### src/rtl/aes_round_ctrl.sv
// Iterative AES round sequencer: holds the cipher state, applies the initial
// AddRoundKey and steps the external round datapath once per clock for NR rounds.
module aes_round_ctrl #(
  parameter int unsigned NR = 10
) (
  input  logic         clk,
  input  logic         rst_n,
  input  logic         in_valid,
  output logic         in_ready,
  input  logic [127:0] in_block,
  input  logic [127:0] rk,
  output logic [3:0]   rnd_idx,
  output logic [127:0] dp_state,
  output logic         dp_last,
  input  logic [127:0] dp_result,
  output logic         out_valid,
  input  logic         out_ready,
  output logic [127:0] out_block
);

  typedef enum logic [1:0] {
    IDLE,
    ROUND,
    DONE
  } state_e;

  localparam logic [3:0] LAST_RND = 4'(NR);

  state_e         state_q, state_d;
  logic [3:0]     rnd_q, rnd_d;
  logic [127:0]   blk_q, blk_d;

  always_ff @(posedge clk or negedge rst_n) begin
    if (!rst_n) begin
      state_q <= IDLE;
      rnd_q   <= '0;
      blk_q   <= '0;
    end else begin
      state_q <= state_d;
      rnd_q   <= rnd_d;
      blk_q   <= blk_d;
    end
  end

  always_comb begin
    state_d   = state_q;
    rnd_d     = rnd_q;
    blk_d     = blk_q;
    in_ready  = 1'b0;
    out_valid = 1'b0;
    dp_last   = 1'b0;
    rnd_idx   = '0;
    case (state_q)
      IDLE: begin
        in_ready = 1'b1;
        // rnd_idx is 0 here, so rk carries the whitening key for the initial AddRoundKey
        if (in_valid) begin
          blk_d   = in_block ^ rk;
          rnd_d   = 4'd1;
          state_d = ROUND;
        end
      end
      ROUND: begin
        rnd_idx = rnd_q;
        blk_d   = dp_result;
        if (rnd_q == LAST_RND) begin
          dp_last = 1'b1;
          state_d = DONE;
        end else begin
          rnd_d = rnd_q + 4'd1;
        end
      end
      DONE: begin
        out_valid = 1'b1;
        if (out_ready) begin
          rnd_d   = '0;
          state_d = IDLE;
        end
      end
      default: begin
        rnd_d   = '0;
        state_d = IDLE;
      end
    endcase
  end

  assign dp_state  = blk_q;
  assign out_block = blk_q;

endmodule

### config.mk
export PLATFORM = asap7
export DESIGN_NAME = aes_round_ctrl
export DESIGN_NICKNAME = d
export VERILOG_FILES = /design/src/rtl/aes_round_ctrl.sv
export SDC_FILE = /design/constraint.sdc
export NUM_CORES = 1
export LEC_CHECK = 0
export ABC_AREA = 1
export BUFFER_PORTS_ARGS = -buffer_cell BUFx2_ASAP7_75t_R
export CORE_MARGIN = 3
export CORE_UTILIZATION = 29
export CORNER = TC
export DETAILED_ROUTE_END_ITERATION = 7
export GPL_TIMING_DRIVEN = 0
export MAX_ROUTING_LAYER = M5
export SLEW_MARGIN = 30
export SYNTH_ARGS = -nofsm -noshare
export SYNTH_HDL_FRONTEND = slang
export SYNTH_SLANG_ARGS = --single-unit
### constraint.sdc
# times in ps, capacitances in fF
create_clock -name clk -period 260 [get_ports clk]
set_input_delay 13 -clock clk [delete_from_list [all_inputs] [get_ports clk]]
set_output_delay 13 -clock clk [all_outputs]
set_load 5 [all_outputs]
# After elaboration in Yosys (flattened, before gate mapping)
# Index checks and enable logic that the tools add are counted.
[classes] n_addsub=1 n_eq_ne=7 mux=15 n_bitwise=1 reduce_logical=5
[op_table] operator="$pmux W128 S2" count=1
[op_table] operator="$mux W128" count=1
[op_table] operator="$xor A128 B128 Y128" count=1
[op_table] operator="$mux W4" count=4
[op_table] operator="$pmux W4 S3" count=1
[op_table] operator="$ne A2 B2 Y1 const B" count=4
[op_table] operator="$mux W2" count=3
[op_table] operator="$pmux W2 S3" count=1
[op_table] operator="$reduce_and A3 Y1" count=2
[op_table] operator="$add A4 B1 Y4 const B" count=1
[op_table] operator="$eq A4 B4 Y1 const B" count=1
[op_table] operator="$mux W1" count=4
[op_table] operator="$eq A2 B1 Y1 const B" count=1
[op_table] operator="$eq A2 B2 Y1 const B" count=1
[op_table] operator="$logic_not A2 Y1" count=1
[op_table] operator="$reduce_and A2 Y1" count=1
[op_table] operator="$reduce_bool A2 Y1" count=1
[word_totals] register_bits=134 out_inout_bits=263 wordCells=32

# Longest topological paths before layout
[depth] ltp_word=3 depth_mapped=7 mapped_depth_nobuf=6

# Worst setup path after synthesis
# OpenSTA, ideal clock, no wires.
[synth_path] path_kind="flip-flop to flip-flop" startpoint="register state_q[0]" endpoint="register rnd_q[0]" arrival_time_ps=234.7 path_slack_ps=-1.3 stages_incl_launch_ff=8 period_less_slack_ps=261.3 cell_sequence="DFFASRHQNx1 INVx3 NAND2x2 INVx3 BUFx12f NAND3x1 NAND2x1 OAI21x1"
[synth_between] elab_chain_len=3 elab_cells_between_ends=8 classes_between="eq/ne: 5; mux: 1; reduce/logical: 2"
[synth_lines] element="start, declared" line="29" source="state_e state_q, state_d;"
[synth_lines] element="start signal, assigned" line="39" source="state_q <= state_d;"
[synth_lines] element="$eq A2 B1 Y1, or another cell as far along" line="53" source="case (state_q)"
[synth_lines] element="$ne A2 B2 Y1 (no line)"
[synth_lines] element="$reduce_and A3 Y1 (no line)"
[synth_lines] element="end signal, assigned" line="40" source="rnd_q <= rnd_d;"
[synth_lines] element="end, declared" line="30" source="logic [3:0] rnd_q, rnd_d;"
# Parallel ways exist; a longest one is shown, timed or not.
# A chain may end at the register's enable or synchronous reset.

# Worst setup path after layout
[layout_path] startpoint="register state_q[1]" endpoint="output port rnd_idx[2]"
[layout_between] elab_chain_len=2
[layout_lines] element="$eq A2 B1 Y1" line="53"
[layout_lines] element="$mux W4" line="53"
[layout_lines] element="end, declared" line="12" source="output logic [3:0] rnd_idx,"
# No other way between the ends.

==> run_results.csv <==
group,metric,value,unit
sta,post-route-worst-setup-slack,-5.84,ps
cells_and_area,diode_insertion_count_for_antenna_repair,0,
floorplan,floorplan.rows,81,
clock_network,numClockSinks,134,
synthesis,synth_compound_area_frac,0.247,
drt,m3RoutedLength,3.01,mm
floorplan,design.portCount,651,
drt,dr.first_iter.drc_count,190,
synthesis,synth_adder_area_share,0,
drt,antenna_violating_nets_post_route,0,
drt,vias_per_cell,5.98,
power_and_ir_drop,netSwitchingPower,2.80,mW
clock_network,insertion_delay,80,ps
flow_run,cap_viol_max_count,0,
setup_path,worst_path_largest_cell_delay,59,ps
power_and_ir_drop,clkPwrFrac,0.137,
synthesis,xor_xnor_share_of_the_synthesized_area,0.146,
sta,finalSetupViolCount,14,
sta,final.setup.tns,-21.5,ps
drt,detail_route.wirelength,6.91,mm
drt,post_drt_wl_per_cell,2.53,µm
floorplan,die-height,28.1,µm
synthesis,synth-simple-area-share,0.0981,
clock_network,h_tree_depth,4,
drt,detail_route.wirelength.m2,2.39,mm
floorplan,die_area,792,µm²
setup_path,type_of_element_capturing_the_critical_path,"output port",
setup_path,critPathMostFrequentCell,"BUFx6f_ASAP7_75t_R",
sta,post-route-period-util,1.02,
power_and_ir_drop,ir_worst_vdd,13.7,mV
setup_path,worstPathArrival,253,ps
cells_and_area,area_delta_synth_final,79.1,%
grt,global_route.overflow_total,0,
placement,dpl.hpwl,5.45,mm
sta,least_margin_pin_slew,154,ps
power_and_ir_drop,p_sw_frac,0.456,
drt,number_of_detailed_routing_iterations_run_before_antenna_repair,4,
setup_path,crit_chain,"BUFx6f -> NAND2x2 -> BUFx6f -> NOR2x1 -> BUFx6f",
setup_path,peak_fanout_along_the_critical_path,5,
clock_network,tritoncts_clock_tree,"built",
power_and_ir_drop,power.density_cell_area,24100,mW/mm²
synthesis,post-synth-top-area-fraction,0.357,
placement,routabilityCongestion,0.632,
drt,route.vias.total,16322,
sta,fmaxAchievable,3.76,GHz
synthesis,synthDominantAreaCellType,"DFFASRHQNx1_ASAP7_75t_R",
sta,rsz0062_at_grt,"yes",
floorplan,die_w,28.1,µm
clock_network,clk_pin_slew,13,ps
drt,drc,0,
hold_path,hold_depth,5,
power_and_ir_drop,comb_power_share,0.675,
power_and_ir_drop,power.leakage,218,nW
drt,m4_wire_len,907,µm
synthesis,syn_area,142,µm²
sta,hold_viol,0,
setup_path,setup_crit_path_kind,"reg -> out",
sta,period_minus_slack,266,ps
floorplan,placeableCoreArea,483,µm²
synthesis,synthesis.instances,1153,
placement,setup_ws_pre_cts,-25.4,ps
setup_path,critical-path-slowest-cell,"DFFASRHQNx1_ASAP7_75t_R",
sta,slew_violations,0,
synthesis,ffs_latches_synth,134,
cells_and_area,fill_cells,2346,
synthesis,synth_seq_area_share,0.357,
outcome,violations,"setup timing",
synthesis,largest_family_of_logic_cells_by_synthesized_area,"compound AO/OA/AOI/OAI gates",
clock_network,clock_tree.root_cell,"BUFx8_ASAP7_75t_R",
power_and_ir_drop,p_int,3.35,mW
grt,first_global_vias,15191,
power_and_ir_drop,seqPwrFrac,0.188,
clock_network,cts_inserted_buffers,17,
setup_path,worstPathRequired,247,ps
grt,grt_start_max_net_pins,55,
synthesis,synth_cell_type_count,20,
sta,tightest_slew_margin_relative_to_the_limit,0.517,
floorplan,effective_utilization_at_floorplan,0.294,
synthesis,yosys_warnings,1,
cells_and_area,ratio_of_cells_with_drive_above_1_in_the_final_layout,0.681,
hold_path,hp-class,"in -> reg",
synthesis,postSynthAreaPerCell,0.123,µm²
synthesis,synthTopCellsByArea,"DFFASRHQNx1_ASAP7_75t_R (36%), AO21x1_ASAP7_75t_R (24%), XOR2x2_ASAP7_75t_R (15%)",
setup_path,reg2reg_depth,8,
sta,finalClockSkew,6.65,ps
setup_path,start_kind,"flip-flop",
grt,groute.usage.overall,0.129,
grt,global_route_wire_length_before_repair,9.55,mm
clock_network,clock_path_buffers,2,
cells_and_area,layout.cells.most_common,"BUFx2_ASAP7_75t_R",
cells_and_area,layout.nets,2941,
cells_and_area,layout_common_cells,"BUFx2_ASAP7_75t_R (1364), AO21x1_ASAP7_75t_R (388), INVx1_ASAP7_75t_R (135)",
placement,portBuffers,650,
outcome,run_status,"finished, violations left",
[power groups by stage]
stage	clock, mW	sequential [mW]	combinational, mW
finish	0.842	1.15	4.15
global route	0.876	1.17	4.31
global placement	0	1.18	3.83
floorplan	0	1.16	2.69
detailed placement	0	1.18	3.85
CTS	0.851	1.15	4.07
[metrics by stage]
step	area, µm²	utilization	std cells	total power, mW	hold slack [ps]
global placement	200	0.415	2098	5.01	54.5
CTS	242	0.501	2575	6.07	-10.0
finish	255	0.527	2728	6.15	2.89
detailed placement	201	0.417	2100	5.02	15.9
floorplan	148	-	1286	3.86	-8.16
global route	255	0.527	2728	6.35	-0.148
[cells in the mapped netlist, drive strengths merged]
| cell | instances |
|---|---|
| INV | 138 |
| AND2 | 128 |
| OAI21 | 9 |
| DFFASRHQN | 134 |
| TIEHI | 1 |
| NOR2 | 11 |
| NAND3 | 3 |
| NAND2 | 9 |
| XOR2 | 129 |
| BUF | 199 |
| AOI21 | 1 |
| AND3 | 1 |
| AO21 | 388 |
| NOR3 | 2 |
[layout make-up]
type,instances,area (µm²),area share
Tie cell,134,5.86,0.0230
Timing Repair Buffer,1248,92.8,0.365
Clock buffer,23,6.47,0.0254
Inverter,138,6.14,0.0241
Buffer,199,16.9,0.0663
Clock inverter,9,0.744,0.00292
Tap cell,162,4.72,0.0185
Sequential cell,134,50.8,0.199
Multi-Input combinational cell,681,70.2,0.276
[path summary, 6_finish.rpt]
kind                                 end     startpoint  slack, ps
setup / recovery              rnd_idx[2]     state_q[1]         -6
hold / removal              dp_state[16]  dp_result[16]          3
setup reg to reg            dp_state[88]     state_q[0]         -2
hold reg to reg                 rnd_q[1]       rnd_q[1]         76
max in group asynchronous  dp_state[101]          rst_n        105
min in group asynchronous   dp_state[17]          rst_n          6
[critical path, delay by kind of cell, from the launching register on]
kind	cells	cell delay, ps
buffers and inverters	3	74
and+or+nand+nor	2	36
DFF	1	59
[per-layer routing]
metal	global-route usage	share of wire	up-vias
M4	0.0560	0.13	380
M1	-	-	6202
M3	0.188	0.44	1292
M6	-	0	0
M5	0.0481	0.087	0
M2	0.196	0.35	8448
M7	-	0	-
[sequential cells by signal, summed over array words and instances, names as in the netlist]
name / cells
rnd_q: 4
state_q: 2
dp_state: 128
[cells by family after synthesis]
logic type / Yosys count
AOI/OAI and AO/OA: 398
buffers and inverters: 337
and+or+nand+nor: 154
DFF: 134
xor gates and xnor gates: 129
other: 1
[timing repair]
item / 4_1_cts / 5_1_grt
resized for setup: 46 / 42
endpoints found under the hold margin: 266 / 83
pin swaps: 1 / 0
endpoints found under the setup margin: 137 / 137
cloned: 1 / 1
hold buffers: 431 / 143
setup buffers: 11 / 9
No activity file was read; power rests on OpenSTA's default activity.
